### src/rtl/nasti_rw_arbiter.sv
// NASTI slave front end: arbitrates AR and AW into one serialized DDR command stream, forwards W beats, returns B.
// Latency: address handshake -> cmd_valid 1 cycle; W beats pass through combinationally; B follows the last beat by 1 cycle.
// Backpressure: one transaction in flight; cmd_ready/wd_ready/b_ready stall the FSM, ar/aw/w ready are low outside their states.
// Optional: define NASTI_ARB_QOS_EN to let the larger aw_qos/ar_qos win simultaneous requests.
module nasti_rw_arbiter #(
  parameter int ID_W       = 9,
  parameter int ADDR_W     = 32,
  parameter int DATA_W     = 64,
  parameter int MAX_STREAK = 4
) (
  input  logic                clk,
  input  logic                rst_n,
  input  logic [ID_W-1:0]     aw_id,
  input  logic [ADDR_W-1:0]   aw_addr,
  input  logic [7:0]          aw_len,
  input  logic [3:0]          aw_qos,
  input  logic                aw_valid,
  output logic                aw_ready,
  input  logic [DATA_W-1:0]   w_data,
  input  logic [DATA_W/8-1:0] w_strb,
  input  logic                w_last,
  input  logic                w_valid,
  output logic                w_ready,
  output logic [ID_W-1:0]     b_id,
  output logic [1:0]          b_resp,
  output logic                b_valid,
  input  logic                b_ready,
  input  logic [ID_W-1:0]     ar_id,
  input  logic [ADDR_W-1:0]   ar_addr,
  input  logic [7:0]          ar_len,
  input  logic [3:0]          ar_qos,
  input  logic                ar_valid,
  output logic                ar_ready,
  output logic                cmd_valid,
  input  logic                cmd_ready,
  output logic                cmd_we,
  output logic [ID_W-1:0]     cmd_id,
  output logic [ADDR_W-1:0]   cmd_addr,
  output logic [7:0]          cmd_len,
  output logic                wd_valid,
  output logic [DATA_W-1:0]   wd_data,
  output logic [DATA_W/8-1:0] wd_strb,
  output logic                wd_last,
  input  logic                wd_ready
);

  typedef enum logic [1:0] {IDLE, CMD, WDATA, BRESP} state_t;

  localparam logic [3:0] STREAK_MAX = 4'(MAX_STREAK);

  state_t              state, state_nxt;
  logic                last_wr;   // last granted direction, doubles as the preference
  logic [3:0]          streak;
  logic [ID_W-1:0]     id_q;
  logic [ADDR_W-1:0]   addr_q;
  logic [7:0]          len_q;
  logic                we_q;
  logic [7:0]          cnt_q;
  logic                err_q;

  logic                pick_wr;
  logic                grant_rd;
  logic                grant_wr;
  logic                grant;
  logic                cnt_hit;
  logic                w_hs;

`ifndef NASTI_ARB_QOS_EN
  logic                unused_qos;
  assign unused_qos = ^{aw_qos, ar_qos};
`endif

  // Choose the direction to serve when in IDLE.
  always_comb begin
    pick_wr = aw_valid;
    if (ar_valid && aw_valid) begin
      if (streak == STREAK_MAX) begin
        pick_wr = ~last_wr;
      end else begin
        pick_wr = last_wr;
      end
`ifdef NASTI_ARB_QOS_EN
      if (aw_qos > ar_qos) begin
        pick_wr = 1'b1;
      end else if (ar_qos > aw_qos) begin
        pick_wr = 1'b0;
      end
`endif
    end
  end

  assign grant_rd = (state == IDLE) && ar_valid && !pick_wr;
  assign grant_wr = (state == IDLE) && aw_valid && pick_wr;
  assign grant    = grant_rd || grant_wr;
  assign cnt_hit  = (cnt_q == len_q);
  assign w_hs     = (state == WDATA) && w_valid && wd_ready;

  // State register.
  always_ff @(posedge clk or negedge rst_n) begin
    if (!rst_n) begin
      state <= IDLE;
    end else begin
      state <= state_nxt;
    end
  end

  // Next-state logic and all handshake/datapath outputs, gated by state.
  always_comb begin
    state_nxt = state;
    aw_ready  = 1'b0;
    ar_ready  = 1'b0;
    w_ready   = 1'b0;
    b_valid   = 1'b0;
    b_id      = '0;
    b_resp    = 2'b00;
    cmd_valid = 1'b0;
    cmd_we    = 1'b0;
    cmd_id    = '0;
    cmd_addr  = '0;
    cmd_len   = '0;
    wd_valid  = 1'b0;
    wd_data   = '0;
    wd_strb   = '0;
    wd_last   = 1'b0;
    case (state)
      IDLE: begin
        ar_ready = grant_rd;
        aw_ready = grant_wr;
        if (grant) state_nxt = CMD;
      end
      CMD: begin
        cmd_valid = 1'b1;
        cmd_we    = we_q;
        cmd_id    = id_q;
        cmd_addr  = addr_q;
        cmd_len   = len_q;
        if (cmd_ready) state_nxt = we_q ? WDATA : IDLE;
      end
      WDATA: begin
        wd_valid = w_valid;
        w_ready  = wd_ready;
        wd_data  = w_data;
        wd_strb  = w_strb;
        wd_last  = w_last || cnt_hit;
        if (w_hs && (w_last || cnt_hit)) state_nxt = BRESP;
      end
      BRESP: begin
        b_valid = 1'b1;
        b_id    = id_q;
        b_resp  = err_q ? 2'b10 : 2'b00;
        if (b_ready) state_nxt = IDLE;
      end
      default: state_nxt = IDLE;
    endcase
  end

  // Grant history: streak counts consecutive grants to the same direction.
  always_ff @(posedge clk or negedge rst_n) begin
    if (!rst_n) begin
      last_wr <= 1'b0;
      streak  <= 4'd0;
    end else if (grant) begin
      if (pick_wr == last_wr) begin
        if (streak != 4'hF) streak <= streak + 4'd1;
      end else begin
        streak  <= 4'd1;
        last_wr <= pick_wr;
      end
    end
  end

  // Capture the granted request; track write beats and protocol errors.
  always_ff @(posedge clk or negedge rst_n) begin
    if (!rst_n) begin
      id_q   <= '0;
      addr_q <= '0;
      len_q  <= '0;
      we_q   <= 1'b0;
      cnt_q  <= '0;
      err_q  <= 1'b0;
    end else begin
      if (grant) begin
        id_q   <= grant_wr ? aw_id : ar_id;
        addr_q <= grant_wr ? aw_addr : ar_addr;
        len_q  <= grant_wr ? aw_len : ar_len;
        we_q   <= grant_wr;
        cnt_q  <= '0;
        err_q  <= 1'b0;
      end
      if (w_hs) begin
        cnt_q <= cnt_q + 8'd1;
        if (w_last != cnt_hit) err_q <= 1'b1;
      end
      if ((state == BRESP) && b_ready) err_q <= 1'b0;
    end
  end

endmodule

### config.mk
export PLATFORM = asap7
export DESIGN_NAME = nasti_rw_arbiter
export DESIGN_NICKNAME = d
export VERILOG_FILES = /design/src/rtl/nasti_rw_arbiter.sv
export SDC_FILE = /design/constraint.sdc
export NUM_CORES = 1
export LEC_CHECK = 0
export BUFFER_PORTS_ARGS = -buffer_cell BUFx2_ASAP7_75t_R
export CAP_MARGIN = 20
export CORE_ASPECT_RATIO = 1.75
export CORE_MARGIN = 2
export CORE_UTILIZATION = 41
export CORNER = BC
export CTS_BUF_LIST = BUFx16f_ASAP7_75t_R
export DETAILED_ROUTE_END_ITERATION = 10
export GPL_ROUTABILITY_DRIVEN = 0
export PLACE_DENSITY = 0.78
export SLEW_MARGIN = 20
export SYNTH_ARGS = -nofsm -noshare
export SYNTH_HDL_FRONTEND = slang
export SYNTH_SLANG_ARGS = --single-unit
### constraint.sdc
# times in ps, capacitances in fF
create_clock -name clk -period 230 [get_ports clk]
set_input_delay 23 -clock clk [delete_from_list [all_inputs] [get_ports clk]]
set_output_delay 23 -clock clk [all_outputs]
set_load 10 [all_outputs]
# Yosys cells after proc, flatten, opt, wreduce, memory -nomap -nowiden
# Index checks and enable logic that the tools add are counted.
# Widths: inputs -> output; s select.
[word_totals]
reg_bits = 66
inputBits = 187
out_inout_bits = 140
wordCells = 78
[classes]
addsub = 2
n_eq_ne = 13
muxes = 35
bitwise_logic = 2
reduce_logical = 17
[ops]
columns = ["cell", "count"]
rows = [
  ["$mux 32", 2],
  ["$mux 64", 1],
  ["$mux 8", 5],
  ["$mux 9", 3],
  ["$mux 1", 14],
  ["$mux 2", 7],
  ["$logic_and 1x1->1", 9],
  ["$add 8x1->8 const B", 1],
  ["$eq 8x8->1", 1],
  ["$mux 4", 2],
  ["$pmux 2 s4", 1],
  ["$ne 2x2->1 const B", 3],
  ["$add 4x1->4 const B", 1],
  ["$eq 2x2->1 const B", 2],
  ["$eq 4x3->1 const B", 1],
  ["$ne 2x1->1 const B", 2],
  ["$ne 4x4->1 const B", 1],
  ["$reduce_and 2->1", 2],
  ["$reduce_and 4->1", 1],
  ["$eq 2x1->1 const B", 1],
  ["$logic_not 2->1", 1],
  ["$logic_or 1x1->1", 2],
  ["$not 1->1", 2],
  ["$reduce_bool 2->1", 1],
  ["other kinds (3)", 3],
]

# Longest topological paths before layout
# Gate-level depths: netlist of the first run.
[depth]
depth_word = 10
depth_mapped = 8
depth_no_buf = 5

# Worst setup path before layout of the first run
# No wires, ideal clock.
[synth_path]
path_type = "register to register"
start = "register streak[1]"
end = "register addr_q[31]"
setup_ps = 14.8
arrival_time_ps = 190.4
required_time_ps = 215.2
path_slack_ps = 24.8
stages_incl_launch_ff = 8
path_buffers = 2
period_less_slack_ps = 205.2
cell_sequence = "DFFASRHQNx1 AND2x2 AND3x2 XNOR2x1 OA21x2 BUFx6f BUFx4f AO222x2"
[synth_via]
elab_chain_len = 6
word_cells_on_any_way = 8
classes_between = "1 x eq/ne; 3 x mux; 4 x reduce/logical"
[synth_lines]
columns = ["item", "line_no", "rtl"]
rows = [
  ["start: declaration", "53", "logic [3:0] streak;"],
  ["start signal: assignment", "164", "if (streak != 4'hF) streak <= streak + 4'd1;"],
  ["$eq 4x3->1 *", "77", "if (streak == STREAK_MAX) begin"],
  ["$mux 1 *", "77", ""],
  ["$mux 1 *", "76", "if (ar_valid && aw_valid) begin"],
  ["$logic_not 1->1", "92", "assign grant_rd = (state == IDLE) && ar_valid && !pick_wr;"],
  ["$logic_and 1x1->1", "92", ""],
  ["$logic_or 1x1->1", "94", "assign grant = grant_rd || grant_wr;"],
  ["end signal: assignment", "184", "addr_q <= grant_wr ? aw_addr : ar_addr;"],
  ["end: declaration", "55", "logic [ADDR_W-1:0] addr_q;"],
]
# Every way passes the cells marked *; elsewhere a longest branch is shown, timed or not.
# A chain may end at the register's enable or synchronous reset.

# Worst setup path after layout of the first run
[layout_path]
start = "register state[1]"
end = "output wd_data[7]"
[layout_via]
elab_chain_len = 2
[layout_lines]
columns = ["item", "line_no", "rtl"]
rows = [
  ["start: declaration", "51", "state_t state, state_nxt;"],
  ["start signal: assignment", "103", "state <= state_nxt;"],
  ["$eq 2x2->1", "125", "case (state)"],
  ["$mux 64", "125", ""],
  ["end: declaration", "41", "output logic [DATA_W-1:0] wd_data,"],
]
# No other way between the ends.

==> results of run 1 <==
==> power breakdown <==
| part | total [mW] | switching [mW] | internal (mW) |
|---|---|---|---|
| clock | 0.569 | 0.203 | 0.366 |
| combinational | 2.92 | 1.88 | 1.04 |
| sequential | 0.824 | 0.118 | 0.706 |
==> metal layers <==
layer  part of all wire, %  wire length, um  track usage, %  vias up
M1                       -                -               -     2413
M2                      29              688           17.66     3290
M3                      42              999           17.22      579
M4                      21              490           7.707      123
M5                     8.7              207           6.052        0
M6                       0                0               0        0
M7                       0                0               0        -
==> kinds of logic (layout without fill, tap and decap cells) <==
group                  Yosys count  in the layout
buffers and inverters          119            433
other                            2             67
AND/OR/NAND/NOR                207            207
XOR/XNOR                         9              9
AO/OA/AOI/OAI                   94             94
flip-flops                      66             66
==> registers in the layout (all words and copies together), names as in the netlist <==
name / cells
addr_q: 32
id_q: 9
cnt_q: 8
len_q: 8
streak: 4
state: 2
err_q: 1
last_wr: 1
we_q: 1
==> stage by stage <==
step	total power, mW	cell area [um2]
floorplan	3.201	67.45
global placement	3.700	92.10
detailed placement	3.711	92.10
CTS	4.306	96.01
global route	4.428	96.42
finish	4.312	96.42
==> worst paths after layout <==
path,start,endpoint,depth (start not counted)
min in group asynchronous,rst_n,len_q[0],2
max in group asynchronous,rst_n,id_q[8],3
worst min register to register,addr_q[9],addr_q[9],2
worst min-delay path,ar_addr[6],addr_q[6],2
worst max register to register,streak[1],len_q[3],5
worst max-delay path,state[1],wd_data[7],5
==> layout by cell type (no fill, tap or decap), drive strengths merged, types with 21 or more instances in the layout <==
| cell | Yosys | layout |
|---|---|---|
| BUF | 51 | 358 |
| AND3 | 122 | 122 |
| INV | 68 | 75 |
| DFFASRHQN | 66 | 66 |
| TIEHI | 1 | 66 |
| AO222 | 36 | 36 |
| NOR2 | 32 | 32 |
| OA21 | 23 | 23 |
| NAND2 | 22 | 22 |
| AO21 | 21 | 21 |
==> cell type report <==
cell class,count,area [um2],share of cell area [%]
multi-input combinational,310,32.16,33.36
sequential,66,25.02,25.95
inverter,68,3.033,3.145
clock buffer,9,2.887,2.994
timing repair buffer,349,26.43,27.42
tie,67,2.931,3.039
tap,120,3.499,3.629
clock inverter,7,0.4520,0.4688
==> timing repair <==
item	in CTS	in global routing
endpoints found under the hold margin	8	0
endpoints found under the setup margin	65	59
hold buffers	2	0
cloned	1	0
gates resized for setup	7	5
pin swaps	0	0
setup buffers	2	3
==> impl_metrics.tcl, run 1 <==
set metrics [dict create \
    synth.ff_latch_count 66 \
    synth-compound-area-share_pct 19.21 \
    critPathLaunchType "flop" \
    instances_no_fill 996 \
    endpoint_kind "primary output" \
    yosysTopAreaCell "DFFASRHQNx1" \
    placed_cells 972 \
    cp_cell_sequence "BUFx3, INVx2, BUFx10, AND3x1, BUFx2" \
    hold_path.class "primary input to flop" \
    min_period_ps 221.3 \
    dr_total_vias 6405 \
    max_freq_mhz 4520 \
    synth_xor_area_share_pct 2.257 \
    port_buffers 317 \
    yosysMostFrequentCell "AND3x1" \
    final_nets 1058 \
    maxCapViolations 0 \
    final_util_pct 63.34 \
    cts_sinks 66 \
    grt_max_degree 44 \
    drt-total-wl_um 2385 \
    max_slew_margin_pct 70.61 \
    layout-drive-gt1-share_pct 52.28 \
    synth_area_leaders "DFFASRHQNx1 39%, AND3x1 16%, AO222x2 9.7%" \
    first_pass_iters 4 \
    pin_count 327 \
    synth_common_cells "121 x AND3x1, 67 x INVx1, 66 x DFFASRHQNx1, 38 x BUFx2, 36 x AO222x2" \
    core_area_um2 152.2 \
    status "finished, final reports clean" \
    worst-path-buf-inv 4 \
    ant_nets 0 \
    ys_async_sr_fraction_pct 100.0 \
    setup_viol 0 \
    grt_usage_pct 9.722 \
    yosys.area_share.simple_pct 28.32 \
    required_ps 207 \
    skew_ps 2.780 \
    cts_tree "built" \
    die_area_um2 277.9 \
    path_delay_family "buffers and inverters" \
    power_density_mw_per_mm2 44720 \
    clock_latency_ps 37 \
    regToRegSetupSlack_ps 26 \
    drv_slew 0 \
    yosysUniqueCellTypes 32 \
    grt_pass1_wl_um 3422 \
    setup_slack_ps 8.749 \
    gr-total-overflow 0 \
    layout_worst_path_cycle_share_pct 96.20 \
    synth_comb_area_leader "simple AND/OR/NAND/NOR gates" \
    slowest_delay_ps 44 \
    holdWs_ps 2.890 \
    grt_pass1_vias 5914 \
    worstPathMaxFanout 22 \
    via_per_inst 6.431 \
    rsz0062_at_grt "false" \
    synthAdderAreaFrac_pct 0 \
    die_w_um 13.49 \
    num_rows 60 \
    leakagePower_nw 51.97 \
    synth_area_um2 64.60 \
    drtIter0Drc 138 \
    start_util_pct 42.44 \
    cts_made_buffers 9 \
    ys_seq_area_share_pct 38.73 \
    hold_violations 0 \
    nFillCells 829 \
    syn_inst 497 \
    ir_worst_vdd_uv 13060 \
    num_antenna_cells 0 \
    die_h_um 20.60 \
    clkTransAtPathRegs_ps 8 \
    cts-root-buf "BUFx16f" \
    area_growth_pct 49.24 \
    critical_path_arrival_ps 198 \
    dp_hpwl_um 1973 \
    critPathKind "flop to primary output" \
    yosys_warnings 1 \
    detail_route.wl_per_cell_um 2.395 \
    cp_slowest_cell "DFFASRHQNx1" \
    post-place-ws_ps 29.04 \
    cts.path.max_buffers 2 \
    synth_ff_type "DFFASRHQNx1" \
    synth_top_area_share_pct 38.73 \
    drc 0 \
    setup_tns_ps 0 \
    synth_area_per_cell_um2 0.1300 \
    htree_levels 3 \
    tightestPinTransition_ps 94.04 \
]
Note: power is estimated with default switching activity, not from simulation.
==> run 2: changes to the inputs <==
==> constraint.sdc (replaced) <==
# times in ps, capacitances in fF
create_clock -name clk -period 230 [get_ports clk]
set_input_delay 11.5 -clock clk [delete_from_list [all_inputs] [get_ports clk]]
set_output_delay 11.5 -clock clk [all_outputs]
set_load 10 [all_outputs]
==> impl_metrics.tcl, run 2 (synthesis results as in run 1) <==
set metrics [dict create \
    p_seq_share_pct 18.3 \
    grt_max_degree 77 \
    core_area_um2 152.2 \
    top_regs "addr_q: 32 flops, id_q: 9 flops" \
    grt_pass1_vias 6266 \
    leakagePower_nw 55.98 \
    skew_ps 3.487 \
    clockPowerShare_pct 12.9 \
    setup_viol 0 \
    cts_made_buffers 9 \
    status "finished, final reports clean" \
    setup_slack_ps 4.882 \
    drt-total-wl_um 2476 \
    clock_latency_ps 38 \
    rsz0062_at_grt "false" \
    final_common_cell "BUFx2" \
    num_antenna_cells 0 \
    min_period_ps 225.1 \
    combinationalPowerShare_pct 68.8 \
    critical_path_arrival_ps 257 \
    critPathKind "flop to flop" \
    ir_worst_vdd_uv 14260 \
    first_pass_iters 4 \
    ant_nets 0 \
    die_w_um 13.49 \
    dp_hpwl_um 1918 \
    layout_worst_path_cycle_share_pct 97.88 \
    grt_pass1_wl_um 3573 \
    die_area_um2 277.9 \
    drtIter0Drc 215 \
    final_cell_mix "405 x BUFx2, 121 x AND3x1, 67 x INVx1, 66 x DFFASRHQNx1, 66 x TIEHIx1" \
    cts_tree "built" \
    cts_sinks 66 \
    internal_power_mw 2.269 \
    gr-total-overflow 0 \
    area_growth_pct 59.49 \
    clkTransAtPathRegs_ps 9 \
    die_h_um 20.60 \
    critPathLaunchType "flop" \
    regToRegSetupSlack_ps 5 \
    cts.path.max_buffers 2 \
    required_ps 262 \
    min_to "addr_q[21]" \
    holdPathStages 3 \
    maxCapViolations 0 \
    power_density_mw_per_mm2 43970 \
    drc 0 \
    r2r_end "len_q[2]" \
    dr_total_vias 6895 \
    setup_tns_ps 0 \
    layout-drive-gt1-share_pct 56.30 \
    max_slew_margin_pct 56.91 \
    grt_usage_pct 10.10 \
    final_nets 1143 \
    endpoint_kind "flop" \
    hold_path.class "primary input to flop" \
    worstPathMaxFanout 32 \
    top_register "addr_q" \
    hold_violations 0 \
    num_rows 60 \
    port_buffers 317 \
    p_switching_mw 2.261 \
    placed_cells 965 \
    detail_route.wl_per_cell_um 2.290 \
    max_freq_mhz 4442 \
    hp-start "ar_addr[21]" \
    via_per_inst 6.378 \
    rr_startpoint "streak[1]" \
    nFillCells 739 \
    drv_slew 0 \
    instances_no_fill 1081 \
    pin_count 327 \
    htree_levels 3 \
    cts-root-buf "BUFx16f" \
    reg2regPathDepth 7 \
    swShare_pct 49.92 \
    post-place-ws_ps 24.67 \
    start_util_pct 42.44 \
    tightestPinTransition_ps 137.9 \
    final_util_pct 67.69 \
    largest_reg_flops 32 \
]
[run 2: cell types whose count changed in the layout (fill, tap and decap cells not counted), sizes merged]
cell / delta
BUF: +85
[run 2: worst max path at each step]
stage                    from          end  slack (ps)  depth (start not counted)
floorplan           streak[1]   addr_q[31]          25                          7
global placement     state[0]  wd_data[20]          26                          3
detailed placement   state[0]   wd_data[9]          25                          3
CTS                 streak[1]     ar_ready           2                          6
global route        streak[1]     aw_ready         0.2                          5
finish              streak[1]     len_q[2]           5                          7
[run 2: layer usage]
| metal | track usage [%] | up-vias | part of all wire (%) | routed length [um] |
|---|---|---|---|---|
| M2 | 19.47 | 3518 | 29 | 728 |
| M6 | 0 | 0 | 0 | 0 |
| M4 | 7.377 | 132 | 20 | 485 |
| M7 | 0 | - | 0 | 0 |
| M3 | 18.19 | 661 | 43 | 1075 |
| M5 | 5.277 | 0 | 7.6 | 187 |
| M1 | - | 2584 | - | - |
[run 2: stage by stage]
step | area [um2] | power, mW | hold WS, ps
floorplan | 67.45 | 3.201 | -5.404
global placement | 91.66 | 3.686 | 16.41
detailed placement | 91.66 | 3.695 | 16.30
CTS | 102.2 | 4.492 | 0.3542
global route | 103.0 | 4.646 | 0.7380
finish | 103.0 | 4.530 | 1.989
[run 2: repair_timing]
item                                    CTS  global route
endpoints found under the setup margin  100            45
hold endpoints to repair                 58             0
hold buffers                             90             0
resized for setup                         5            11
setup buffers                             5             5
pin swaps                                 1             2
cloned                                    0             0
[run 2: power groups by stage]
stage / Combinational, mW / Sequential, mW / Clock [mW]
2_1_floorplan: 2.38 / 0.818 / 0
3_3_place_gp: 2.84 / 0.851 / 0
3_5_place_dp: 2.84 / 0.852 / 0
4_1_cts: 3.07 / 0.834 / 0.588
5_1_grt: 3.21 / 0.840 / 0.599
6_report: 3.12 / 0.830 / 0.582
[run 2: worst max-delay path: stages (launching register included)]
cell and delay, ps:
DFFASRHQNx1 46, NAND2x1 8, OR5x1 32, OA211x2 33
BUFx6f 16, BUFx10 19, AO222x2 37, BUFx2 14
[run 2: area by class of cell]
class / count / area (um2) / share of cell area [%]
Timing Repair Buffer: 434 / 32.99 / 32.02
Multi-Input combinational cell: 310 / 32.16 / 31.22
Sequential cell: 66 / 25.02 / 24.28
Tap cell: 120 / 3.499 / 3.396
Inverter: 68 / 3.003 / 2.915
Tie cell: 67 / 2.931 / 2.844
Clock buffer: 9 / 2.887 / 2.802
Clock inverter: 7 / 0.5395 / 0.5236
